This design was run with modified .lib files in place of the original ASAP7 PDK's. Gate delays, capacitances and power were changed (see the excerpt below), so these are not the results of the original ASAP7. The PDK's .lef, .gds and wire RC files are unchanged.

===== src/rtl/controle_exploracao_pkg.sv =====
// exploracao_pkg: shared types and helpers for the exploration controller.
//   estado_e  : mission FSM states
//   direcao_e : step direction codes sent to the motor driver
//   celula_e  : map cell codes written to the shared map RAM
//   sentinela : all-ones "no target" value for a given coordinate width
package exploracao_pkg;

    typedef enum logic [2:0] {
        OCIOSO,
        SOLICITA,
        AGUARDA,
        AVALIA,
        MOVE,
        ESPERA_PASSO,
        MARCA,
        FIM
    } estado_e;

    typedef enum logic [1:0] {
        DIR_MAIS_X  = 2'b00,
        DIR_MENOS_X = 2'b01,
        DIR_MAIS_Y  = 2'b10,
        DIR_MENOS_Y = 2'b11
    } direcao_e;

    typedef enum logic [1:0] {
        CELULA_LIVRE     = 2'b00,
        CELULA_VISITADA  = 2'b01,
        CELULA_OBSTACULO = 2'b10,
        CELULA_ALVO      = 2'b11
    } celula_e;

    // All-ones value of a coordinate 'largura' bits wide; usable in localparams.
    function automatic int unsigned sentinela(input int unsigned largura);
        return (32'd1 << largura) - 32'd1;
    endfunction

endpackage


===== src/rtl/controle_exploracao_if.sv =====
// controle_exploracao_if: bundle of the search, motor and map signals around
// the exploration controller.
//   master : controller side (drives novoDado, enable, position, step command,
//            map write, status)
//   slave  : environment side (drives iniciar, quadrantes, search result,
//            passoConcluido)
interface controle_exploracao_if #(
    parameter int TamanhoMalha     = 8,
    parameter int tamanhoDistancia = 8
);
    localparam int LARGURA_ENDERECO = $clog2(TamanhoMalha * TamanhoMalha);

    logic                          iniciar;
    logic [3:0]                    quadrantes;
    logic                          operacaoFinalizada;
    logic [tamanhoDistancia-1:0]   destinoX;
    logic [tamanhoDistancia-1:0]   destinoY;
    logic                          passoConcluido;

    logic                          novoDado;
    logic [3:0]                    enable;
    logic [tamanhoDistancia-1:0]   posicaoAtualnoEixoX;
    logic [tamanhoDistancia-1:0]   posicaoAtualnoEixoY;
    logic                          comandoValido;
    logic [1:0]                    comandoDirecao;
    logic                          escritaMalha;
    logic [LARGURA_ENDERECO-1:0]   enderecoMalha;
    logic [1:0]                    valorMalha;
    logic                          ocupado;
    logic                          concluido;
    logic                          erroTimeout;

    modport master (
        input  iniciar, quadrantes, operacaoFinalizada, destinoX, destinoY, passoConcluido,
        output novoDado, enable, posicaoAtualnoEixoX, posicaoAtualnoEixoY, comandoValido,
               comandoDirecao, escritaMalha, enderecoMalha, valorMalha, ocupado, concluido,
               erroTimeout
    );

    modport slave (
        output iniciar, quadrantes, operacaoFinalizada, destinoX, destinoY, passoConcluido,
        input  novoDado, enable, posicaoAtualnoEixoX, posicaoAtualnoEixoY, comandoValido,
               comandoDirecao, escritaMalha, enderecoMalha, valorMalha, ocupado, concluido,
               erroTimeout
    );

endinterface


===== src/rtl/controle_exploracao_passo_direcao.sv =====
// passo_direcao: combinational next-step direction (X corrected before Y)
// and at-destination compare.
//   pos_x_i, pos_y_i   : current position
//   dest_x_i, dest_y_i : destination
//   direcao_o          : direction of the next single-cell step
//   no_destino_o       : position equals destination
module passo_direcao
    import exploracao_pkg::*;
#(
    parameter int LARGURA = 8
) (
    input  logic [LARGURA-1:0] pos_x_i,
    input  logic [LARGURA-1:0] pos_y_i,
    input  logic [LARGURA-1:0] dest_x_i,
    input  logic [LARGURA-1:0] dest_y_i,
    output direcao_e           direcao_o,
    output logic               no_destino_o
);

    always_comb begin
        direcao_o = DIR_MAIS_X;
        if (pos_x_i < dest_x_i)      direcao_o = DIR_MAIS_X;
        else if (pos_x_i > dest_x_i) direcao_o = DIR_MENOS_X;
        else if (pos_y_i < dest_y_i) direcao_o = DIR_MAIS_Y;
        else if (pos_y_i > dest_y_i) direcao_o = DIR_MENOS_Y;
    end

    assign no_destino_o = (pos_x_i == dest_x_i) && (pos_y_i == dest_y_i);

endmodule


===== src/rtl/controle_exploracao.sv =====
// controle_exploracao: mission-level initiator for the nearest-target search.
// Requests a search, steps the robot one cell at a time toward the returned
// destination via the motor handshake, and marks the reached cell visited.
//   clock, reset : rising-edge clock, asynchronous active-high reset
//   bus (master) : search request/result, motor step command, map write, status
// Optional feature: define CONTROLE_EXPLORACAO_TIMEOUT_EN to bound the waits in
// AGUARDA and ESPERA_PASSO by TIMEOUT_CICLOS cycles (sticky erroTimeout).
module controle_exploracao
    import exploracao_pkg::*;
#(
    parameter int TamanhoMalha     = 8,
    parameter int tamanhoDistancia = 8,
    parameter int TIMEOUT_CICLOS   = 4096
) (
    input  logic                  clock,
    input  logic                  reset,
    controle_exploracao_if.master bus
);

    localparam int             W         = tamanhoDistancia;
    localparam int             LE        = $clog2(TamanhoMalha * TamanhoMalha);
    localparam logic [W-1:0]   SENTINELA = W'(sentinela(W));
    localparam logic [W-1:0]   LIMITE    = W'(TamanhoMalha);
    localparam logic [W-1:0]   UM        = W'(1);

    if (TIMEOUT_CICLOS < 1) begin : g_timeout_invalido
        $error("TIMEOUT_CICLOS must be at least 1");
    end

    estado_e      estado_q, estado_d;
    logic [W-1:0] pos_x_q, pos_x_d, pos_y_q, pos_y_d;
    logic [W-1:0] dest_x_q, dest_y_q;
    logic [3:0]   enable_q;
    logic         op_q;
    logic         valido_q, valido_d;
    direcao_e     dir_q, dir_d, dir_calc;
    logic         no_destino, destino_invalido, borda_op, inicio_aceito, tempo_esgotado;

    // Only a fresh rising edge counts: a level still high from the previous
    // search is stale.
    assign borda_op      = bus.operacaoFinalizada && !op_q;
    assign inicio_aceito = bus.iniciar && (estado_q == OCIOSO || estado_q == FIM);
    // Any off-grid coordinate is handled like the "no target" sentinel.
    assign destino_invalido = (dest_x_q == SENTINELA && dest_y_q == SENTINELA) ||
                              (dest_x_q >= LIMITE) || (dest_y_q >= LIMITE);

    // Position update kept apart from the FSM so the at-destination compare
    // below sees the post-step position without a combinational loop.
    always_comb begin : posicao
        // NOTE: every always_comb output gets a default first so no path leaves it unassigned (no latch).
        pos_x_d = pos_x_q;
        pos_y_d = pos_y_q;
        if (estado_q == ESPERA_PASSO && bus.passoConcluido) begin
            unique case (dir_q)
                DIR_MAIS_X:  pos_x_d = pos_x_q + UM;
                DIR_MENOS_X: pos_x_d = pos_x_q - UM;
                DIR_MAIS_Y:  pos_y_d = pos_y_q + UM;
                DIR_MENOS_Y: pos_y_d = pos_y_q - UM;
            endcase
        end
    end

    passo_direcao #(.LARGURA(W)) u_passo_direcao (
        .pos_x_i      (pos_x_d),
        .pos_y_i      (pos_y_d),
        .dest_x_i     (dest_x_q),
        .dest_y_i     (dest_y_q),
        .direcao_o    (dir_calc),
        .no_destino_o (no_destino)
    );

    always_comb begin : proximo_estado
        estado_d = estado_q;
        valido_d = 1'b0;
        unique case (estado_q)
            OCIOSO:   if (inicio_aceito) estado_d = SOLICITA;
            SOLICITA: estado_d = AGUARDA;
            AGUARDA: begin
                if (borda_op)            estado_d = AVALIA;
                else if (tempo_esgotado) estado_d = FIM;
            end
            AVALIA: begin
                if (destino_invalido) estado_d = FIM;
                else if (no_destino)  estado_d = MARCA;
                else begin
                    // First command of a move is raised already in MOVE.
                    estado_d = MOVE;
                    valido_d = 1'b1;
                end
            end
            MOVE: begin
                estado_d = ESPERA_PASSO;
                valido_d = 1'b1;
            end
            ESPERA_PASSO: begin
                valido_d = 1'b1;
                if (bus.passoConcluido) begin
                    // Dropping here gives exactly one low cycle (MOVE) before the next step.
                    valido_d = 1'b0;
                    estado_d = no_destino ? MARCA : MOVE;
                end else if (tempo_esgotado) begin
                    valido_d = 1'b0;
                    estado_d = FIM;
                end
            end
            MARCA: estado_d = SOLICITA;
            FIM:   if (inicio_aceito) estado_d = SOLICITA;
        endcase
        dir_d = valido_d ? dir_calc : DIR_MAIS_X;
    end

    always_ff @(posedge clock or posedge reset) begin
        if (reset) begin
            estado_q <= OCIOSO;
            pos_x_q  <= '0;
            pos_y_q  <= '0;
            dest_x_q <= '0;
            dest_y_q <= '0;
            enable_q <= '0;
            op_q     <= 1'b0;
            valido_q <= 1'b0;
            dir_q    <= DIR_MAIS_X;
        end else begin
            // NOTE: state registers use non-blocking assignments so every flop samples pre-edge values.
            estado_q <= estado_d;
            pos_x_q  <= pos_x_d;
            pos_y_q  <= pos_y_d;
            valido_q <= valido_d;
            dir_q    <= dir_d;
            op_q     <= bus.operacaoFinalizada;
            if (inicio_aceito) enable_q <= bus.quadrantes;
            if (estado_q == AGUARDA && borda_op) begin
                dest_x_q <= bus.destinoX;
                dest_y_q <= bus.destinoY;
            end
        end
    end

`ifdef CONTROLE_EXPLORACAO_TIMEOUT_EN
    localparam int              LC       = $clog2(TIMEOUT_CICLOS + 1);
    localparam logic [LC-1:0]   ULTIMO   = LC'(TIMEOUT_CICLOS - 1);

    logic [LC-1:0] contador_q;
    logic          erro_q;
    logic          em_espera;

    assign em_espera      = (estado_q == AGUARDA) || (estado_q == ESPERA_PASSO);
    assign tempo_esgotado = em_espera && (contador_q == ULTIMO);

    // Counter restarts on every entry to a wait state, so each wait gets the full budget.
    always_ff @(posedge clock or posedge reset) begin
        if (reset) begin
            contador_q <= '0;
            erro_q     <= 1'b0;
        end else begin
            if (em_espera && estado_d == estado_q) contador_q <= contador_q + LC'(1);
            else                                   contador_q <= '0;
            if (tempo_esgotado)     erro_q <= 1'b1;
            else if (inicio_aceito) erro_q <= 1'b0;
        end
    end

    assign bus.erroTimeout = erro_q;
`else
    assign tempo_esgotado  = 1'b0;
    assign bus.erroTimeout = 1'b0;
`endif

    assign bus.novoDado            = (estado_q == SOLICITA);
    assign bus.enable              = enable_q;
    assign bus.posicaoAtualnoEixoX = pos_x_q;
    assign bus.posicaoAtualnoEixoY = pos_y_q;
    assign bus.comandoValido       = valido_q;
    assign bus.comandoDirecao      = dir_q;
    assign bus.escritaMalha        = (estado_q == MARCA);
    assign bus.enderecoMalha       = LE'(pos_x_q) + LE'(pos_y_q) * LE'(TamanhoMalha);
    assign bus.valorMalha          = CELULA_VISITADA;
    assign bus.ocupado             = (estado_q != OCIOSO) && (estado_q != FIM);
    assign bus.concluido           = (estado_q == FIM);

endmodule


===== src/flat_wrapper.sv =====
// flat-port wrapper written by rule: the top's interface ports become plain ports
module controle_exploracao_flat import exploracao_pkg::*;
#(
    parameter int TamanhoMalha     = 8,
    parameter int tamanhoDistancia = 8,
    parameter int TIMEOUT_CICLOS   = 4096
)
  (clock, reset, bus_iniciar, bus_quadrantes, bus_operacaoFinalizada, bus_destinoX, bus_destinoY, bus_passoConcluido, bus_novoDado, bus_enable, bus_posicaoAtualnoEixoX, bus_posicaoAtualnoEixoY, bus_comandoValido, bus_comandoDirecao, bus_escritaMalha, bus_enderecoMalha, bus_valorMalha, bus_ocupado, bus_concluido, bus_erroTimeout);
  controle_exploracao_if #(.TamanhoMalha(TamanhoMalha), .tamanhoDistancia(tamanhoDistancia)) bus_i ();
  input  logic clock;
  input  logic reset;
  input wire logic [$bits(bus_i.iniciar)-1:0] bus_iniciar;
  input wire logic [$bits(bus_i.quadrantes)-1:0] bus_quadrantes;
  input wire logic [$bits(bus_i.operacaoFinalizada)-1:0] bus_operacaoFinalizada;
  input wire logic [$bits(bus_i.destinoX)-1:0] bus_destinoX;
  input wire logic [$bits(bus_i.destinoY)-1:0] bus_destinoY;
  input wire logic [$bits(bus_i.passoConcluido)-1:0] bus_passoConcluido;
  output wire logic [$bits(bus_i.novoDado)-1:0] bus_novoDado;
  output wire logic [$bits(bus_i.enable)-1:0] bus_enable;
  output wire logic [$bits(bus_i.posicaoAtualnoEixoX)-1:0] bus_posicaoAtualnoEixoX;
  output wire logic [$bits(bus_i.posicaoAtualnoEixoY)-1:0] bus_posicaoAtualnoEixoY;
  output wire logic [$bits(bus_i.comandoValido)-1:0] bus_comandoValido;
  output wire logic [$bits(bus_i.comandoDirecao)-1:0] bus_comandoDirecao;
  output wire logic [$bits(bus_i.escritaMalha)-1:0] bus_escritaMalha;
  output wire logic [$bits(bus_i.enderecoMalha)-1:0] bus_enderecoMalha;
  output wire logic [$bits(bus_i.valorMalha)-1:0] bus_valorMalha;
  output wire logic [$bits(bus_i.ocupado)-1:0] bus_ocupado;
  output wire logic [$bits(bus_i.concluido)-1:0] bus_concluido;
  output wire logic [$bits(bus_i.erroTimeout)-1:0] bus_erroTimeout;
  assign bus_i.iniciar = bus_iniciar;
  assign bus_i.quadrantes = bus_quadrantes;
  assign bus_i.operacaoFinalizada = bus_operacaoFinalizada;
  assign bus_i.destinoX = bus_destinoX;
  assign bus_i.destinoY = bus_destinoY;
  assign bus_i.passoConcluido = bus_passoConcluido;
  assign bus_novoDado = bus_i.novoDado;
  assign bus_enable = bus_i.enable;
  assign bus_posicaoAtualnoEixoX = bus_i.posicaoAtualnoEixoX;
  assign bus_posicaoAtualnoEixoY = bus_i.posicaoAtualnoEixoY;
  assign bus_comandoValido = bus_i.comandoValido;
  assign bus_comandoDirecao = bus_i.comandoDirecao;
  assign bus_escritaMalha = bus_i.escritaMalha;
  assign bus_enderecoMalha = bus_i.enderecoMalha;
  assign bus_valorMalha = bus_i.valorMalha;
  assign bus_ocupado = bus_i.ocupado;
  assign bus_concluido = bus_i.concluido;
  assign bus_erroTimeout = bus_i.erroTimeout;
  controle_exploracao #(.TamanhoMalha(TamanhoMalha), .tamanhoDistancia(tamanhoDistancia), .TIMEOUT_CICLOS(TIMEOUT_CICLOS)) u_core (.clock(clock), .reset(reset), .bus(bus_i));
endmodule

===== config.mk =====
export PLATFORM = asap7
export DESIGN_NAME = controle_exploracao_flat
export DESIGN_NICKNAME = d
export VERILOG_FILES = /design/src/rtl/controle_exploracao_pkg.sv /design/src/rtl/controle_exploracao_if.sv /design/src/rtl/controle_exploracao_passo_direcao.sv /design/src/rtl/controle_exploracao.sv /design/src/flat_wrapper.sv
export SDC_FILE = /design/constraint.sdc
export NUM_CORES = 1
export LEC_CHECK = 0
export BUFFER_PORTS_ARGS = -buffer_cell BUFx3_ASAP7_75t_R
export CAP_MARGIN = 20
export CELL_PAD_IN_SITES_DETAIL_PLACEMENT = 1
export CELL_PAD_IN_SITES_GLOBAL_PLACEMENT = 1
export CORE_MARGIN = 1
export CORE_UTILIZATION = 46
export CORNER = TC
export DETAILED_ROUTE_END_ITERATION = 8
export GPL_TIMING_DRIVEN = 0
export PLACE_DENSITY_LB_ADDON = 0.1
export SLEW_MARGIN = 20
export SYNTH_ARGS = -nofsm -noshare
export SYNTH_HDL_FRONTEND = slang
export SYNTH_SLANG_ARGS = --single-unit
export TC_NLDM_LIB_FILES = /design/modified/asap7sc7p5t_AO_RVT_TT_nldm_211120.lib /design/modified/asap7sc7p5t_INVBUF_RVT_TT_nldm_220122.lib /design/modified/asap7sc7p5t_OA_RVT_TT_nldm_211120.lib /design/modified/asap7sc7p5t_SIMPLE_RVT_TT_nldm_211120.lib /design/modified/asap7sc7p5t_SEQ_RVT_TT_nldm_220123.lib

===== constraint.sdc =====
# times in ps, capacitances in fF
create_clock -name clock -period 710 [get_ports clock]
set_clock_uncertainty 5 [all_clocks]
set_input_delay 71 -clock clock [delete_from_list [all_inputs] [get_ports clock]]
set_output_delay 71 -clock clock [all_outputs]
set_load 0.5 [all_outputs]

===== asap7_excerpts/config.mk =====
# Some lines of asap7/config.mk
# A value set with ?= is a default, which the design's own settings replace.
export DONT_USE_CELLS          = *x1p*_ASAP7* *xp*_ASAP7*
export DONT_USE_CELLS          += SDF* ICG*
export MIN_ROUTING_LAYER       ?= M2
export MIN_CLK_ROUTING_LAYER   ?= M4
export MAX_ROUTING_LAYER       ?= M7

===== asap7_excerpts/tech.lef =====
# Some lines of asap7/lef/asap7_tech_1x_201209.lef
LAYER M1
  TYPE ROUTING ;
  DIRECTION VERTICAL ;
  PITCH 0.036 ;
  WIDTH 0.018 ;
END M1
LAYER M2
  TYPE ROUTING ;
  DIRECTION HORIZONTAL ;
  WIDTH 0.018 ;
  PITCH 0.045 0.036 ;
END M2
LAYER M3
  TYPE ROUTING ;
  DIRECTION VERTICAL ;
  PITCH 0.036 ;
  WIDTH 0.018 ;
END M3
LAYER M4
  TYPE ROUTING ;
  DIRECTION HORIZONTAL ;
  PITCH 0.048 ;
  WIDTH 0.024 ;
END M4
LAYER M5
  TYPE ROUTING ;
  DIRECTION VERTICAL ;
  PITCH 0.048 ;
  WIDTH 0.024 ;
END M5
LAYER M6
  TYPE ROUTING ;
  DIRECTION HORIZONTAL ;
  PITCH 0.064 ;
  WIDTH 0.032 ;
END M6
LAYER M7
  TYPE ROUTING ;
  DIRECTION VERTICAL ;
  PITCH 0.064 ;
  WIDTH 0.032 ;
  TYPE ROUTING ;
  DIRECTION VERTICAL ;
END M7
# Some lines of asap7/lef/asap7sc7p5t_28_R_1x_220121a.lef
SITE asap7sc7p5t
  CLASS CORE ;
  SIZE 0.054 BY 0.270 ;
END asap7sc7p5t

===== asap7_excerpts/setRC.tcl =====
# Some lines of asap7/setRC.tcl
# Resistance in kohm and capacitance in fF, per um of wire. Final timing uses extracted values instead.
set_layer_rc -layer M2 -resistance 4.62311E-02 -capacitance 1.84542E-01
set_layer_rc -layer M3 -resistance 3.63251E-02 -capacitance 1.53955E-01
set_layer_rc -layer M4 -resistance 2.03083E-02 -capacitance 1.89434E-01
set_layer_rc -layer M5 -resistance 1.93005E-02 -capacitance 1.71593E-01
set_layer_rc -layer M6 -resistance 1.18619E-02 -capacitance 1.76146E-01
set_layer_rc -layer M7 -resistance 1.25311E-02 -capacitance 1.47030E-01
set_wire_rc -signal -resistance 3.23151E-02 -capacitance 1.73323E-01
set_wire_rc -clock -resistance 5.13971E-02 -capacitance 1.44549E-01

===== asap7_excerpts/modified/cells.lib =====
/* modified .lib: these are not the original PDK's values */
/* Excerpt of the modified library that the flow read. Cells: for some kinds of gate, the type with
   the most instances after synthesis (run 1). It also covers part of the worst setup path after
   synthesis (run 1). Delay tables are given for some arcs of that path, cut to the rows and columns
   near its slews and loads. Where several tables fit an arc's edges, the slowest sets its delay;
   tables that set no delay on this path are left out. Further tables are examples, with their first
   few index points only. All files have the units and conditions of the first. Everything else is
   left out. */
/* /design/modified/asap7sc7p5t_AO_RVT_TT_nldm_211120.lib (modified) */
library (asap7sc7p5t_AO_RVT_TT_nldm_211120) {
  delay_model : table_lookup;
  capacitive_load_unit (1,ff);
  leakage_power_unit : "1pW";
  time_unit : "1ps";
  voltage_unit : "1V";
  nom_voltage : 0.7;
  lu_table_template (delay_template_7x7_x1) {
    variable_1 : input_net_transition;
    variable_2 : total_output_net_capacitance;
  }
  cell (AO21x1_ASAP7_75t_R) {
    area : 0.08748;
    leakage_power () {
      value : 148.026;
    }
    pin (Y) {
      direction : output;
      function : "(A1 * A2) + (B)";
    }
    pin (A1) {
      direction : input;
      capacitance : 0.683911;
    }
    pin (A2) {
      direction : input;
      capacitance : 0.701125;
    }
    pin (B) {
      direction : input;
      capacitance : 0.702007;
    }
  }
  cell (AOI211x1_ASAP7_75t_R) {
    area : 0.17496;
    pin (Y) {
      direction : output;
      function : "(!A1 * !B * !C) + (!A2 * !B * !C)";
      timing () {
        related_pin : "B";
        timing_sense : negative_unate;
        timing_type : combinational;
        when : "(!A1 * A2 * !C)";
        cell_rise (delay_template_7x7_x1) {
          index_1 ("5, 10, 20, 40");
          index_2 ("0.72, 1.44, 2.88");
          values ( \
            "14.3816, 19.0896, 28.3958", \
            "15.7678, 20.5063, 29.855", \
            "18.5291, 23.3204, 32.6689", \
            "22.4151, 28.1579, 38.2852" \
          );
        }
      }
    }
    pin (A1) {
      direction : input;
      capacitance : 1.01026;
    }
    pin (A2) {
      direction : input;
      capacitance : 1.11322;
    }
    pin (B) {
      direction : input;
      capacitance : 1.08323;
    }
    pin (C) {
      direction : input;
      capacitance : 1.18595;
    }
  }
}
/* /design/modified/asap7sc7p5t_INVBUF_RVT_TT_nldm_220122.lib (modified) */
library (asap7sc7p5t_INVBUF_RVT_TT_nldm_211120) {
  lu_table_template (delay_template_7x7_x1) {
    variable_1 : input_net_transition;
    variable_2 : total_output_net_capacitance;
  }
  cell (BUFx2_ASAP7_75t_R) {
    area : 0.0729;
    leakage_power () {
      value : 158.254;
    }
    pin (Y) {
      direction : output;
      function : "A";
      timing () {
        related_pin : "A";
        timing_sense : positive_unate;
        timing_type : combinational;
        cell_fall (delay_template_7x7_x1) {
          index_1 ("40, 80");
          index_2 ("5.76, 11.52");
          values ( \
            "48.3821, 60.5293", \
            "60.126, 72.4043" \
          );
        }
      }
    }
    pin (A) {
      direction : input;
      capacitance : 0.812104;
    }
  }
  cell (INVx1_ASAP7_75t_R) {
    area : 0.04374;
    leakage_power () {
      value : 125.851;
    }
    pin (Y) {
      direction : output;
      function : "!A";
      timing () {
        related_pin : "A";
        timing_sense : negative_unate;
        timing_type : combinational;
        cell_rise (delay_template_7x7_x1) {
          index_1 ("5, 10");
          index_2 ("0.72, 1.44");
          values ( \
            "7.32158, 10.4317", \
            "9.22132, 12.3129" \
          );
        }
      }
    }
    pin (A) {
      direction : input;
      capacitance : 0.719116;
    }
  }
}
/* /design/modified/asap7sc7p5t_OA_RVT_TT_nldm_211120.lib (modified) */
library (asap7sc7p5t_OA_RVT_TT_nldm_211120) {
  lu_table_template (delay_template_7x7_x1) {
    variable_1 : input_net_transition;
    variable_2 : total_output_net_capacitance;
  }
  power_lut_template (power_template_7x7_x1) {
    variable_1 : input_transition_time;
    variable_2 : total_output_net_capacitance;
  }
  cell (OA211x2_ASAP7_75t_R) {
    area : 0.11664;
    pin (Y) {
      direction : output;
      function : "(A1 * B * C) + (A2 * B * C)";
      timing () {
        related_pin : "C";
        timing_sense : positive_unate;
        timing_type : combinational;
        when : "(A1 * A2 * B)";
        cell_fall (delay_template_7x7_x1) {
          index_1 ("10, 20, 40");
          index_2 ("1.44, 2.88, 5.76");
          values ( \
            "28.9859, 32.0448, 36.8749", \
            "31.578, 34.6336, 39.4412", \
            "37.3305, 40.3816, 45.2187" \
          );
        }
      }
    }
    pin (A1) {
      direction : input;
      capacitance : 0.536901;
    }
    pin (A2) {
      direction : input;
      capacitance : 0.568599;
    }
    pin (B) {
      direction : input;
      capacitance : 0.433193;
    }
    pin (C) {
      direction : input;
      capacitance : 0.444899;
    }
  }
  cell (OA21x2_ASAP7_75t_R) {
    area : 0.10206;
    leakage_power () {
      value : 353.866;
    }
    pin (Y) {
      direction : output;
      function : "(A1 * B) + (A2 * B)";
      internal_power () {
        related_pin : "B";
        when : "(!A1 * A2)";
        rise_power (power_template_7x7_x1) {
          index_1 ("5, 10");
          index_2 ("1.44, 2.88");
          values ( \
            "0.245434, 0.257294", \
            "0.240201, 0.251704" \
          );
        }
      }
    }
    pin (A1) {
      direction : input;
      capacitance : 0.610152;
    }
    pin (A2) {
      direction : input;
      capacitance : 0.64338;
    }
    pin (B) {
      direction : input;
      capacitance : 0.629919;
    }
  }
}
/* /design/modified/asap7sc7p5t_SIMPLE_RVT_TT_nldm_211120.lib (modified) */
library (asap7sc7p5t_SIMPLE_RVT_TT_nldm_211120) {
  lu_table_template (delay_template_7x7_x1) {
    variable_1 : input_net_transition;
    variable_2 : total_output_net_capacitance;
  }
  power_lut_template (power_template_7x7_x1) {
    variable_1 : input_transition_time;
    variable_2 : total_output_net_capacitance;
  }
  cell (AND2x2_ASAP7_75t_R) {
    area : 0.08748;
    leakage_power () {
      value : 191.726;
    }
    pin (Y) {
      direction : output;
      function : "(A * B)";
    }
    pin (A) {
      direction : input;
      capacitance : 0.613824;
    }
    pin (B) {
      direction : input;
      capacitance : 0.668429;
    }
  }
  cell (AND4x1_ASAP7_75t_R) {
    area : 0.10206;
    pin (Y) {
      direction : output;
      function : "(A * B * C * D)";
      timing () {
        related_pin : "D";
        timing_sense : positive_unate;
        timing_type : combinational;
        cell_fall (delay_template_7x7_x1) {
          index_1 ("20, 40");
          index_2 ("0.72, 1.44");
          values ( \
            "26.1311, 29.4458", \
            "33.3697, 36.8148" \
          );
        }
      }
    }
    pin (A) {
      direction : input;
      capacitance : 0.755167;
    }
    pin (B) {
      direction : input;
      capacitance : 0.701702;
    }
    pin (C) {
      direction : input;
      capacitance : 0.697616;
    }
    pin (D) {
      direction : input;
      capacitance : 0.721079;
    }
  }
  cell (FAx1_ASAP7_75t_R) {
    area : 0.20412;
    pin (CON) {
      direction : output;
      function : "(!A * !B) + (!A * !CI) + (!B * !CI)";
      timing () {
        related_pin : "CI";
        timing_sense : negative_unate;
        timing_type : combinational;
        when : "(!A * B)";
        cell_rise (delay_template_7x7_x1) {
          index_1 ("10, 20");
          index_2 ("2.88, 5.76");
          values ( \
            "33.9504, 54.7308", \
            "36.7619, 57.5056" \
          );
        }
      }
    }
    pin (SN) {
      direction : output;
      function : "(A * B * !CI) + (A * !B * CI) + (!A * B * CI) + (!A * !B * !CI)";
    }
    pin (A) {
      direction : input;
      capacitance : 2.26543;
    }
    pin (B) {
      direction : input;
      capacitance : 2.47592;
    }
    pin (CI) {
      direction : input;
      capacitance : 1.85313;
    }
  }
  cell (MAJx2_ASAP7_75t_R) {
    area : 0.13122;
    leakage_power () {
      value : 275.297;
    }
    pin (Y) {
      direction : output;
      function : "(A * B) + (A * C) + (B * C)";
    }
    pin (A) {
      direction : input;
      capacitance : 0.741046;
    }
    pin (B) {
      direction : input;
      capacitance : 1.39836;
    }
    pin (C) {
      direction : input;
      capacitance : 1.18917;
    }
  }
  cell (NAND2x1_ASAP7_75t_R) {
    area : 0.08748;
    leakage_power () {
      value : 129.554;
    }
    pin (Y) {
      direction : output;
      function : "(!A) + (!B)";
      timing () {
        related_pin : "A";
        timing_sense : negative_unate;
        timing_type : combinational;
        cell_rise (delay_template_7x7_x1) {
          index_1 ("5, 10");
          index_2 ("0.72, 1.44");
          values ( \
            "10.2733, 13.2079", \
            "11.9716, 15.0025" \
          );
        }
      }
    }
    pin (A) {
      direction : input;
      capacitance : 1.30704;
    }
    pin (B) {
      direction : input;
      capacitance : 1.30724;
    }
  }
  cell (NOR2x1_ASAP7_75t_R) {
    area : 0.08748;
    leakage_power () {
      value : 141.969;
    }
    pin (Y) {
      direction : output;
      function : "(!A * !B)";
      timing () {
        related_pin : "B";
        timing_sense : negative_unate;
        timing_type : combinational;
        cell_fall (delay_template_7x7_x1) {
          index_1 ("80, 160");
          index_2 ("0.72, 1.44, 2.88");
          values ( \
            "17.362, 22.326, 30.1898", \
            "23.1987, 29.9722, 40.6709" \
          );
        }
      }
    }
    pin (A) {
      direction : input;
      capacitance : 1.50204;
    }
    pin (B) {
      direction : input;
      capacitance : 1.52577;
    }
  }
  cell (OR3x1_ASAP7_75t_R) {
    area : 0.08748;
    leakage_power () {
      value : 144.228;
    }
    pin (Y) {
      direction : output;
      function : "(A) + (B) + (C)";
    }
    pin (A) {
      direction : input;
      capacitance : 0.845858;
    }
    pin (B) {
      direction : input;
      capacitance : 0.790879;
    }
    pin (C) {
      direction : input;
      capacitance : 0.791288;
    }
  }
  cell (OR4x1_ASAP7_75t_R) {
    area : 0.10206;
    pin (Y) {
      direction : output;
      function : "(A) + (B) + (C) + (D)";
      timing () {
        related_pin : "C";
        timing_sense : positive_unate;
        timing_type : combinational;
        cell_fall (delay_template_7x7_x1) {
          index_1 ("40, 80, 160");
          index_2 ("1.44, 2.88");
          values ( \
            "51.6723, 58.9083", \
            "58.4753, 65.9938", \
            "68.4772, 76.3305" \
          );
        }
      }
    }
    pin (A) {
      direction : input;
      capacitance : 0.85253;
    }
    pin (B) {
      direction : input;
      capacitance : 0.789153;
    }
    pin (C) {
      direction : input;
      capacitance : 0.783321;
    }
    pin (D) {
      direction : input;
      capacitance : 0.811142;
    }
  }
  cell (TIEHIx1_ASAP7_75t_R) {
    area : 0.04374;
    leakage_power () {
      value : 1.43801;
    }
    pin (H) {
      direction : output;
      function : "1";
    }
  }
  cell (XNOR2x2_ASAP7_75t_R) {
    area : 0.16038;
    leakage_power () {
      value : 409.209;
    }
    pin (Y) {
      direction : output;
      function : "(A * B) + (!A * !B)";
      timing () {
        related_pin : "A";
        timing_sense : positive_unate;
        timing_type : combinational;
        when : "B";
        cell_rise (delay_template_7x7_x1) {
          index_1 ("5, 10");
          index_2 ("1.44, 2.88, 5.76");
          values ( \
            "21.2269, 24.8092, 30.9613", \
            "22.3461, 25.928, 32.0812" \
          );
        }
      }
      internal_power () {
        related_pin : "B";
        when : "!A";
        rise_power (power_template_7x7_x1) {
          index_1 ("5, 10, 20");
          index_2 ("1.44, 2.88");
          values ( \
            "0.773712, 0.786096", \
            "0.767457, 0.779327", \
            "0.758245, 0.770116" \
          );
        }
      }
    }
    pin (A) {
      direction : input;
      capacitance : 1.40062;
    }
    pin (B) {
      direction : input;
      capacitance : 1.3541;
    }
  }
}
/* /design/modified/asap7sc7p5t_SEQ_RVT_TT_nldm_220123.lib (modified) */
library (asap7sc7p5t_SEQ_RVT_TT_nldm_220123) {
  lu_table_template (delay_template_7x7) {
    variable_1 : input_net_transition;
    variable_2 : total_output_net_capacitance;
  }
  power_lut_template (passive_power_template_7x1) {
    variable_1 : input_transition_time;
  }
  cell (DFFASRHQNx1_ASAP7_75t_R) {
    area : 0.37908;
    leakage_power () {
      value : 631.935;
    }
    pin (QN) {
      direction : output;
      function : "IQN";
      timing () {
        related_pin : "CLK";
        timing_sense : non_unate;
        timing_type : rising_edge;
        cell_fall (delay_template_7x7) {
          index_1 ("5, 10");
          index_2 ("5.76, 11.52, 23.04");
          values ( \
            "82.2582, 104.305, 143.858", \
            "84.022, 106.074, 145.622" \
          );
        }
      }
    }
    pin (CLK) {
      direction : input;
      capacitance : 0.472157;
      internal_power () {
        when : "(!D * !RESETN * !SETN * !QN)";
        rise_power (passive_power_template_7x1) {
          index_1 ("5, 10");
          values ( \
            "0.317747, 0.314289" \
          );
        }
      }
    }
    pin (D) {
      direction : input;
      capacitance : 0.572913;
    }
    pin (RESETN) {
      direction : input;
      capacitance : 0.754586;
    }
    pin (SETN) {
      direction : input;
      capacitance : 1.10104;
    }
    ff (IQN,IQNN) {
      clear : "!SETN";
      clocked_on : "CLK";
      next_state : "!D";
      preset : "!RESETN";
    }
  }
}

(results with the modified .lib)
### Cells and area after synthesis (run 1), for the excerpt's cell types

Cells by type
* DFFASRHQNx1: count 43, area 16.300 um2
* INVx1: count 33, area 1.443 um2
* OA21x2: count 29, area 2.960 um2
* NAND2x1: count 26, area 2.274 um2
* XNOR2x2: count 25, area 4.010 um2
* AO21x1: count 21, area 1.837 um2
* AND2x2: count 16, area 1.400 um2
* OR3x1: count 15, area 1.312 um2
* BUFx2: count 14, area 1.021 um2
* AND4x1: count 12, area 1.225 um2
* NOR2x1: count 12, area 1.050 um2
* OR4x1: count 10, area 1.021 um2
* MAJx2: count 9, area 1.181 um2
* OA211x2: count 6, area 0.700 um2
* FAx1: count 3, area 0.612 um2
* AOI211x1: count 2, area 0.350 um2
* TIEHIx1: count 1, area 0.044 um2
* types not in the excerpt (30): count 72, area 8.602 um2
* all cells: count 349, area 47.341 um2

### Slew, load and delay along the worst setup path after synthesis (run 1)

OpenSTA, ideal clock, no wires.

* path kind: reg-to-reg
* clock arrival at the launching flip-flop: 0.0 ps

Arc by arc
* DFFASRHQNx1: arc CLK to QN, transitions rise to fall, slew at the input 0.0 ps, fanout 7, output load 7.06 fF, cell delay 85.5 ps, arrival at the output 85.5 ps
* BUFx2: arc A to Y, transitions fall to fall, slew at the input 65.7 ps, fanout 10, output load 7.51 fF, cell delay 59.7 ps, arrival at the output 145.1 ps
* AND2x2: arc B to Y, transitions fall to fall, slew at the input 38.5 ps, fanout 2, output load 2.40 fF, cell delay 39.6 ps, arrival at the output 184.7 ps
* FAx1: arc CI to CON, transitions fall to rise, slew at the input 16.8 ps, fanout 5, output load 5.04 fF, cell delay 51.4 ps, arrival at the output 236.1 ps
* NOR2x1: arc B to Y, transitions rise to fall, slew at the input 97.9 ps, fanout 2, output load 0.86 fF, cell delay 19.7 ps, arrival at the output 255.9 ps
* OA211x2: arc C to Y, transitions fall to fall, slew at the input 21.6 ps, fanout 1, output load 0.48 fF, cell delay 30.0 ps, arrival at the output 285.9 ps
* AO22x1: arc B1 to Y, transitions fall to fall, slew at the input 9.2 ps, fanout 4, output load 3.56 fF, cell delay 41.3 ps, arrival at the output 327.1 ps
* AND4x1: arc D to Y, transitions fall to fall, slew at the input 32.9 ps, fanout 1, output load 0.79 fF, cell delay 31.1 ps, arrival at the output 358.3 ps
* OR3x1: arc C to Y, transitions fall to fall, slew at the input 12.6 ps, fanout 1, output load 0.85 fF, cell delay 33.3 ps, arrival at the output 391.5 ps
* OR4x1: arc A to Y, transitions fall to fall, slew at the input 14.2 ps, fanout 4, output load 4.94 fF, cell delay 57.3 ps, arrival at the output 448.8 ps
* OR4x1: arc C to Y, transitions fall to fall, slew at the input 46.1 ps, fanout 4, output load 2.83 fF, cell delay 59.8 ps, arrival at the output 508.6 ps
* AND4x1: arc D to Y, transitions fall to fall, slew at the input 31.6 ps, fanout 1, output load 1.08 fF, cell delay 32.0 ps, arrival at the output 540.6 ps
* AOI211x1: arc B to Y, transitions fall to rise, slew at the input 14.1 ps, fanout 1, output load 0.57 fF, cell delay 15.9 ps, arrival at the output 556.6 ps

* arrival: 556.6 ps
* data required time: 676.1 ps
* setup slack: 119.6 ps

(results with the modified .lib)
==> results of run 1 <==
-- worst max-delay path, delay by kind of cell (launching register included) --
| kind | cells | cell delay [ps] |
|---|---|---|
| AND/OR/NAND/NOR | 7 | 294 |
| flip-flops | 1 | 105 |
| AO/OA/AOI/OAI | 3 | 92 |
| buffers and inverters | 1 | 64 |
| adder cells (fa/ha/maj) | 1 | 55 |
-- per-stage QoR --
stage / utilization [%] / instances / area, um^2 / setup WS [ps]
2_1_floorplan: - / 393 / 49.3 / 120
3_3_place_gp: 55.9 / 524 / 56.4 / 85.1
3_5_place_dp: 56.1 / 525 / 56.6 / 80.2
4_1_cts: 58.2 / 554 / 58.7 / 71.4
5_1_grt: 58.3 / 555 / 58.8 / 52.7
6_report: 58.3 / 555 / 58.8 / 69.2
-- cells by family after synthesis --
family | after synthesis
AND/OR/NAND/NOR | 124
AO/OA/AOI/OAI | 79
buffers and inverters | 59
flip-flops | 43
XOR/XNOR | 30
adder cells (fa/ha/maj) | 12
other | 2
-- final cells by class --
type	instances	area, um^2	area share [%]
Tie cell	46	2.01	3.42
Multi-Input combinational cell	245	27.4	46.5
Timing Repair Buffer	80	6.79	11.6
Buffer	21	1.81	3.07
Sequential cell	43	16.3	27.7
Inverter	38	1.79	3.05
Clock buffer	5	0.365	0.620
Clock inverter	3	0.204	0.347
Tap cell	74	2.16	3.67
-- power breakdown --
part | internal (mW) | switching [mW] | leakage, nW | total, mW
clock network | 0.0116 | 0.0270 | 0.899 | 0.0386
registers | 0.128 | 0.0485 | 17.2 | 0.176
logic | 0.218 | 0.144 | 57.0 | 0.362
-- per-layer routing --
metal  vias up  global-route usage [%]  share of wire, %
M6           0                       0                 0
M4          35                    2.20               8.1
M5           0                    2.25               2.9
M1        1403                       -                 -
M7           -                       0                 0
M3         193                    19.2                50
M2        2020                    20.7                39
-- path summary, 6_finish.rpt --
check / slack [ps] / endpoint / startpoint
hold reg to reg: 73 / u_core.dest_x_q[2] / u_core.dest_x_q[2]
setup / recovery: 69 / u_core.estado_q[1] / u_core.bus.comandoDirecao[1]
hold / removal: 6 / u_core.op_q / bus_operacaoFinalizada
max in group asynchronous: 570 / u_core.bus.posicaoAtualnoEixoY[2] / reset
min in group asynchronous: 26 / u_core.dest_x_q[3] / reset
setup reg to reg: 69 / u_core.estado_q[1] / u_core.bus.comandoDirecao[1]
-- layout by cell type, fill, tap and decap left out, types with 2 or more instances in the layout --
cell type    netlist  layout
INVx3              1       3
BUFx4f             2       2
NAND3x1            2       2
OR3x1             15      15
OA22x2             2       2
DFFASRHQNx1       43      43
AO221x1            2       2
MAJx2              9       9
AND2x2            16      16
BUFx2             14      41
FAx1               3       3
NOR3x1             2       2
OR4x1             10      10
TIELOx1            1       2
AO21x1            21      21
OAI21x1            3       3
AND5x1             5       5
OA21x2            29      29
AND3x1            12      12
OA211x2            6       6
TIEHIx1            1      44
XNOR2x2           25      25
OR2x2              7       7
AND4x1            12      12
BUFx3              3      60
INVx2              3       5
BUFx6f             2       2
XOR2x2             4       4
AO211x2            2       2
INVx1             33      32
AO31x2             2       2
NAND2x1           26      26
AOI21x1            5       5
AOI211x1           2       2
NOR2x1            12      12
-- flip-flops by register name, indices dropped and copies added, names as in the netlist --
name                            cells
u_core.bus.comandoDirecao           2
u_core.bus.comandoValido            1
u_core.bus.enable                   4
u_core.bus.posicaoAtualnoEixoX      8
u_core.bus.posicaoAtualnoEixoY      8
u_core.dest_x_q                     8
u_core.dest_y_q                     8
u_core.estado_q                     3
u_core.op_q                         1
-- timing repair --
action / in CTS / in global routing
endpoints found under the hold margin: 21 / 1
hold buffers: 21 / 1
setup buffers: 0 / 0
==> results by group, run 1 <==
Status
  – Outcome: finished clean

Floorplan
  – Vertical die dimension: 12.1 um
  – Core area: 101 um^2
  – Horizontal die dimension: 12.1 um
  – I/O pin total: 61
  – Die Footprint: 147 um^2
  – Initial core utilization: 46.9%
  – Standard-cell row count: 37

Synth
  – Count of warnings emitted by yosys: 1
  – Number of synthesized register bits: 43
  – Yosys cell types: 47
  – Synthesized-area fraction occupied by adder cells: 3.79%
  – Top-area cell type share of the netlist area: 34.4%
  – Syn Area/Cell: 0.136 um^2
  – Dominant cell by count in the synthesized netlist: DFFASRHQNx1
  – Area of the mapped netlist: 47.3 um^2
  – Cell types with the largest area share after synthesis: DFFASRHQNx1 34%, XNOR2x2 8.5%, OA21x2 6.3%
  – Synthesized-area fraction occupied by and/or/nand/nor cells: 24.9%
  – Xor-xnor portion of the synthesized cell area: 10.2%
  – Leading cell types by count after synthesis: 43 x DFFASRHQNx1, 33 x INVx1, 29 x OA21x2
  – Synthesized-area fraction occupied by ao, oa, aoi and oai cells: 18.9%
  – Post-synthesis instance total: 349
  – Proportion of synthesized flip-flops having asynchronous set or reset: 100%
  – Primary FF master, synth: DFFASRHQNx1
  – Combinational family with the most area after synthesis: simple AND/OR/NAND/NOR gates
  – Sequential element share of the synthesized area: 34.4%
  – Largest area contributor in the synthesized netlist: DFFASRHQNx1

Pwr
  – Power density relative to cell area: 9810 nW/um^2
  – Pwr Total: 0.577 mW
  – Leak pwr: 75.1 nW
  – Maximum ir drop on the vdd rail: 2.91 mV

CTS
  – Clock-pin slew on the worst setup and hold paths: 57 ps
  – Cts bufs inserted: 5
  – CTS tree: done
  – Maximum count of clock buffers along a single path: 2
  – Cell at the root of the clock tree: BUFx2
  – Total number of H-tree levels: 2
  – Clock latency of the later-clocked register in the worst-skew pair: 80 ps
  – Num Clock Sinks: 43
  – Post-CTS resize count: 0

STA
  – Crit path time final: 641 ps
  – Worst hold slack after final layout: 6.46 ps
  – Max Transition Viols Final: 0
  – Max transition margin: 64.2%
  – Fraction of the cycle the final worst path needs: 90.3%
  – Maximum operating frequency: 1.56 GHz
  – Slew at the pin closest to its max-slew limit: 115 ps
  – Final Hold Fails: 0
  – RSZ-0062 raised after global routing: no
  – Final total negative setup slack: 0 ps
  – Final setup violation count: 0

Route
  – Number of iterations in the first detailed-routing pass: 4
  – M4 Wirelength: 88 um
  – M3 routed wirelength: 546 um
  – Post-Route WL: 1090 um
  – Detailed router's first-iteration violation count: 94
  – Post-detailed-route wirelength per cell: 1.95 um
  – M2 layer wirelength in the final routing: 418 um
  – DR vias/cell: 6.58
  – Total via count after detailed routing: 3651
  – Drc violations: 0
  – Remaining number of nets flagged by the antenna check after routing: 0

Final layout
  – NumNets Final: 508
  – Number of fillers in the final layout: 785
  – Antenna Diode Count: 0
  – P&R area growth vs syn: 24.2%
  – Share of post-route cells with drive strength above 1: 46.4%

Run
  – Maximum capacitance violations: 0

Worst setup path
  – Critical path data arrival time: 693 ps
  – Crit path required time: 763 ps
  – Type of element capturing the critical path: flip-flop
  – Category of the worst setup path launch point: flip-flop
  – Worst Reg-to-Reg Cells: 12
  – Worst path slowest cell: DFFASRHQNx1
  – Worst-path cell chain: BUFx2, AND2x2, FAx1, NOR2x1, OA211x2, AO22x1, AND4x1, OR3x1, OR4x1, OR4x1, AND4x1, AOI211x1
  – Slowest Stage Delay on Critical Path: 105 ps
  – Crit-path max FO: 10
  – Crit path kind: reg2reg

GRT
  – Maximum number of pins on one net before global-route repair: 23
  – Number of global-route vias before repair: 3566
  – Total congestion overflow: 0
  – Wire length of the first global-routing pass: 1760 um
  – All-layer global routing usage: 9.12%

Place
  – Final HPWL DP: 838 um
  – Count of port buffers added during placement: 57
  – Last weighted congestion value of the routability-driven placer: 0.553

Hold path
  – Path category of the worst min-delay check: in2reg
  – Number of cells traversed by the worst hold path: 2
Power figures use the tool's default switching activity.
==> run 2: changes to the inputs <==
==> constraint.sdc (replaced) <==
# times in ps, capacitances in fF
create_clock -name clock -period 630 [get_ports clock]
set_clock_uncertainty 5 [all_clocks]
set_input_delay 63 -clock clock [delete_from_list [all_inputs] [get_ports clock]]
set_output_delay 63 -clock clock [all_outputs]
set_load 0.5 [all_outputs]
(results with the modified .lib)
==> run 2 against run 1 <==
Net effect:
- setup slack lost 55 ps
- hold slack improved by 2.0 ps
- cell count is 1.1% higher
- non-clock buffer count grew 6
- die area unchanged
- fmax is 4.1% higher
- global-route usage is 0.095 points higher
- first-iteration DRC count is 5.3% lower
- final area rose by 0.92%
- wire length up 1.0%
==> results by group, run 2 (synthesis gave the netlist of run 1 again) <==
Pwr
  – Maximum ir drop on the vdd rail: 3.31 mV
  – Power density relative to cell area: 11000 nW/um^2
  – Leak pwr: 76.4 nW
  – Pwr Total: 0.655 mW

Floorplan
  – I/O pin total: 61
  – Horizontal die dimension: 12.1 um
  – Die Footprint: 147 um^2
  – Core area: 101 um^2
  – Standard-cell row count: 37
  – Vertical die dimension: 12.1 um
  – Initial core utilization: 46.9%

Worst setup path
  – Category of the worst setup path launch point: flip-flop
  – Crit path required time: 682 ps
  – Critical path data arrival time: 668 ps
  – Crit-path max FO: 7
  – Type of element capturing the critical path: flip-flop
  – Crit path kind: reg2reg

Route
  – Post-Route WL: 1100 um
  – DR vias/cell: 6.55
  – Total via count after detailed routing: 3675
  – Drc violations: 0
  – Number of iterations in the first detailed-routing pass: 4
  – Detailed router's first-iteration violation count: 89
  – Post-detailed-route wirelength per cell: 1.95 um
  – Remaining number of nets flagged by the antenna check after routing: 0

STA
  – Max transition margin: 64.2%
  – Final setup violation count: 0
  – Max Transition Viols Final: 0
  – Final total negative setup slack: 0 ps
  – Slew at the pin closest to its max-slew limit: 114 ps
  – Maximum operating frequency: 1.62 GHz
  – Fraction of the cycle the final worst path needs: 97.7%
  – Crit path time final: 616 ps
  – Final Hold Fails: 0

Run
  – Maximum capacitance violations: 0

Final layout
  – Most frequent standard cell in the layout excluding fill and tap cells: BUFx3
  – Top library cells by usage in the layout, fill and taps aside: 66 x BUFx3, 44 x TIEHIx1, 43 x DFFASRHQNx1, 41 x BUFx2, 32 x INVx1
  – Antenna Diode Count: 0
  – Share of post-route cells with drive strength above 1: 47.2%
  – Non-filler instance count after layout: 561
  – NumNets Final: 514
  – P&R area growth vs syn: 25.3%
  – Number of fillers in the final layout: 790
  – Final non-filler cell area: 59.3 um^2

Hold path
  – Path category of the worst min-delay check: in2reg

CTS
  – Cts bufs inserted: 5
  – Total number of H-tree levels: 2
  – Num Clock Sinks: 43
  – Maximum count of clock buffers along a single path: 2
  – Cell at the root of the clock tree: BUFx2
  – Clock latency of the later-clocked register in the worst-skew pair: 80 ps
  – Clock-pin slew on the worst setup and hold paths: 56 ps
  – CTS tree: done

Status
  – Outcome: finished clean

GRT
  – Maximum number of pins on one net before global-route repair: 23
  – Total congestion overflow: 0
  – All-layer global routing usage: 9.21%
  – Wire length of the first global-routing pass: 1780 um
  – Number of global-route vias before repair: 3577

Place
  – Placed insts: 525
  – Final HPWL DP: 838 um
  – Count of port buffers added during placement: 57
  – Last weighted congestion value of the routability-driven placer: 0.553
  – Placed cell area: 56.6 um^2
## run 2: cell types whose count changed in the layout (fill, tap and decap cells not counted)
cell   before  now
OR4x1      10    9
OR4x2       0    1
BUFx3      60   66
## run 2: where the power goes
group          total (mW)  internal (mW)  switching (mW)  leakage (nW)
clock              0.0438         0.0131          0.0307         0.899
sequential          0.198          0.144          0.0542          17.2
combinational       0.413          0.249           0.164          58.3
## run 2: path summary, 6_finish.rpt
path                                               from                           endpoint  slack [ps]  cells past startpoint
max in group asynchronous                         reset  u_core.bus.posicaoAtualnoEixoY[5]         497                      4
hold / removal                          bus_destinoX[3]                 u_core.dest_x_q[3]           8                      3
min in group asynchronous                         reset                 u_core.dest_x_q[3]          19                      3
setup reg to reg           u_core.bus.comandoDirecao[0]                 u_core.estado_q[1]          14                     13
setup / recovery           u_core.bus.comandoDirecao[0]                 u_core.estado_q[1]          14                     13
hold reg to reg                      u_core.dest_y_q[2]                 u_core.dest_y_q[2]          72                      2
## run 2: metrics by stage
step | utilization, % | setup slack, ps | hold slack (ps)
6_report | 58.8 | 14.2 | 8.43
5_1_grt | 58.8 | -1.04 | 1.95
4_1_cts | 58.4 | 5.06 | 4.98
3_5_place_dp | 56.1 | 0.191 | 68.8
3_3_place_gp | 55.9 | 5.14 | 68.5
2_1_floorplan | - | 39.6 | 47.4
## run 2: per-layer routing
metal,global-route usage (%),routed length (um),up-vias
M7,0,0,-
M6,0,0,0
M5,2.20,30,0
M4,2.23,94,34
M3,19.6,554,190
M2,20.8,417,2036
M1,-,-,1415
## run 2: repair_timing
action                     CTS  global route
hold buffers                23             0
hold endpoints to repair    42             0
resized for setup            0             2
pin swaps                    0             3
setup endpoints to repair    2             3
setup buffers                1             4
## run 2: area by class of cell
type                    count  area (um^2)  share of cell area [%]
plain buffers              21         1.82                    3.07
clock buffers               5        0.365                   0.614
clock inverters             3        0.204                   0.344
inverters                  38         1.79                    3.02
multi-input cells         245         27.4                    46.1
flip-flops and latches     43         16.3                    27.5
well taps                  74         2.16                    3.64
tie cells                  46         2.01                    3.39
repair buffers             86         7.30                    12.3
## run 2: critical path: stages (launching register included)
cell and delay [ps]:
DFFASRHQNx1 80, BUFx3 34, OR2x6 30, INVx4 17
FAx1 57, OR3x1 35, AND5x1 54, XNOR2x2 43
XNOR2x2 26, AO221x1 35, OR5x1 60, OR4x1 60
AND4x1 35, AOI211x1 17
==> run 3: changes to the inputs <==
--- a/config.mk
+++ b/config.mk
@@ -7,9 +7,9 @@
 export LEC_CHECK = 0
 export BUFFER_PORTS_ARGS = -buffer_cell BUFx3_ASAP7_75t_R
 export CAP_MARGIN = 20
-export CELL_PAD_IN_SITES_DETAIL_PLACEMENT = 1
+export CELL_PAD_IN_SITES_DETAIL_PLACEMENT = 0
 export CELL_PAD_IN_SITES_GLOBAL_PLACEMENT = 1
-export CORE_MARGIN = 1
+export CORE_MARGIN = 1.5
 export CORE_UTILIZATION = 46
 export CORNER = TC
 export DETAILED_ROUTE_END_ITERATION = 8
(results with the modified .lib)
==> run 3 against run 2 <==
Net effect:
- setup slack better by 2.3 ps
- fmax rose by 0.37%
- sequential power is essentially flat
- first-iteration DRC count decreased by 21%
- cell count is 0.18% higher
- hold slack better by 0.52 ps
- core utilization grew 0.20 points
- critical path type unchanged
- critical endpoint unchanged
- largest cell class unchanged
==> results by group, run 3 (synthesis gave the netlist of run 1 again) <==
Worst setup path
  – CP Buf/Inv Count: 2
  – Crit path kind: reg2reg
  – Worst path slowest cell: DFFASRHQNx1
  – Type of element capturing the critical path: flip-flop
  – Category of the worst setup path launch point: flip-flop
  – Crit-path max FO: 7
  – Reg2Reg Setup Slack: 17 ps
  – Crit path required time: 680 ps
  – Critical path data arrival time: 663 ps
  – Worst-path cell chain: BUFx3, OR2x6, INVx4, FAx1, OR3x1, AND5x1, XNOR2x2, XNOR2x2, AO221x1, OR5x1, OR4x1, AND4x1, AOI211x1
  – Terminus of the critical flop-to-flop path: u_core.estado_q[1]
  – CP most frequent cell: XNOR2x2
  – Slowest Stage Delay on Critical Path: 78 ps
  – Cell family with the largest share of critical-path delay: simple AND/OR/NAND/NOR gates
  – Worst Reg-to-Reg Cells: 13
  – Crit Reg-Reg Startpoint: u_core.bus.comandoDirecao[0]

CTS
  – Num Clock Sinks: 43
  – Maximum count of clock buffers along a single path: 2
  – Cts bufs inserted: 5
  – Total number of H-tree levels: 2
  – Cell at the root of the clock tree: BUFx2
  – Clock latency of the later-clocked register in the worst-skew pair: 79 ps
  – Clock-pin slew on the worst setup and hold paths: 52 ps
  – CTS tree: done

Route
  – Post-Route WL: 1030 um
  – Total via count after detailed routing: 3631
  – Number of iterations in the first detailed-routing pass: 3
  – Drc violations: 0
  – Remaining number of nets flagged by the antenna check after routing: 0
  – DR vias/cell: 6.46
  – Detailed router's first-iteration violation count: 70
  – Post-detailed-route wirelength per cell: 1.83 um

Floorplan
  – Core area: 101 um^2
  – I/O pin total: 61
  – Die Footprint: 173 um^2
  – Vertical die dimension: 13.1 um
  – Initial core utilization: 46.9%
  – Horizontal die dimension: 13.1 um
  – Standard-cell row count: 37

STA
  – Crit path time final: 613 ps
  – Post-route setup slack: 16.5 ps
  – Final setup violation count: 0
  – Fraction of the cycle the final worst path needs: 97.4%
  – Max transition margin: 66.2%
  – Max Transition Viols Final: 0
  – Final total negative setup slack: 0 ps
  – Maximum operating frequency: 1.63 GHz
  – Worst hold slack after final layout: 8.95 ps
  – Slew at the pin closest to its max-slew limit: 108 ps
  – Final Hold Fails: 0

Final layout
  – P&R area growth vs syn: 25.8%
  – Antenna Diode Count: 0
  – Most frequent standard cell in the layout excluding fill and tap cells: BUFx3
  – Top library cells by usage in the layout, fill and taps aside: 66 x BUFx3, 44 x TIEHIx1, 43 x DFFASRHQNx1, 42 x BUFx2, 33 x INVx1
  – Share of post-route cells with drive strength above 1: 47.1%
  – Number of fillers in the final layout: 574
  – NumNets Final: 516

Place
  – Count of port buffers added during placement: 57
  – Last weighted congestion value of the routability-driven placer: 0.547
  – Setup WS pre-CTS: 2.81 ps
  – Final HPWL DP: 798 um

GRT
  – Maximum number of pins on one net before global-route repair: 21
  – Wire length of the first global-routing pass: 1660 um
  – Total congestion overflow: 0
  – Number of global-route vias before repair: 3374
  – All-layer global routing usage: 7.16%

Pwr
  – Maximum ir drop on the vdd rail: 3.45 mV
  – Leak pwr: 76.6 nW
  – Power density relative to cell area: 11000 nW/um^2

Status
  – Outcome: finished clean

Hold path
  – Path category of the worst min-delay check: in2async

Run
  – Maximum capacitance violations: 0
==> run 3: worst max-delay path by stage <==
| stage | from | to | cells past startpoint |
|---|---|---|---|
| after global routing | u_core.bus.comandoDirecao[0] | u_core.estado_q[1] | 13 |
| after CTS | u_core.bus.comandoDirecao[0] | u_core.estado_q[1] | 13 |
| final | u_core.bus.comandoDirecao[0] | u_core.estado_q[1] | 13 |
| after global placement | u_core.bus.comandoDirecao[1] | u_core.estado_q[1] | 12 |
| after floorplan | u_core.bus.comandoDirecao[1] | u_core.estado_q[1] | 12 |
| after detailed placement | u_core.bus.comandoDirecao[1] | u_core.estado_q[1] | 12 |
==> run 3: metal layers <==
layer  GRT usage [%]  wire length, um  share of wire [%]
M2              16.9              420                 41
M3              13.8              484                 47
M4              2.27               96                9.3
M5              1.94               26                2.5
M6                 0                0                  0
M7                 0                0                  0
==> run 3: stage by stage <==
stage | std cells | power [mW] | instance area, um^2 | util [%]
4_1_cts | 557 | 0.653 | 59.1 | 58.6
5_1_grt | 562 | 0.678 | 59.5 | 59.0
3_3_place_gp | 524 | 0.602 | 56.4 | 55.9
6_report | 562 | 0.655 | 59.5 | 59.0
3_5_place_dp | 526 | 0.605 | 56.7 | 56.2
2_1_floorplan | 393 | 0.530 | 49.3 | -
==> run 3: layout make-up <==
class                      instances  area, um^2  share of cell area [%]
clock buffer                       6       0.569                   0.955
buffer                            21        1.81                    3.04
inverter                          38        1.79                    3.01
tap                               74        2.16                    3.62
multi-input combinational        245        27.4                    46.0
clock inverter                     1      0.0437                  0.0735
tie                               46        2.01                    3.38
timing repair buffer              88        7.48                    12.6
sequential                        43        16.3                    27.4
==> run 3: worst reg2reg max path, stage delays in order, from the launching register on <==
cell         delay [ps]
DFFASRHQNx1          78
BUFx3                34
OR2x6                31
INVx4                18
FAx1                 59
OR3x1                36
AND5x1               54
XNOR2x2              43
XNOR2x2              27
AO221x1              35
OR5x1                60
OR4x1                59
AND4x1               35
AOI211x1             17
==> run 3: what timing repair did <==
item | in CTS | in global routing
gates resized for setup | 0 | 1
hold endpoints to repair | 32 | 0
cloned | 0 | 0
hold buffers | 23 | 0
pin swaps | 0 | 3
setup buffers | 1 | 5
setup endpoints to repair | 1 | 3
==> run 3: where the power goes <==
part           internal, mW  switching, mW
clock                0.0187         0.0277
sequential            0.144         0.0532
combinational         0.249          0.162
total                 0.412          0.243
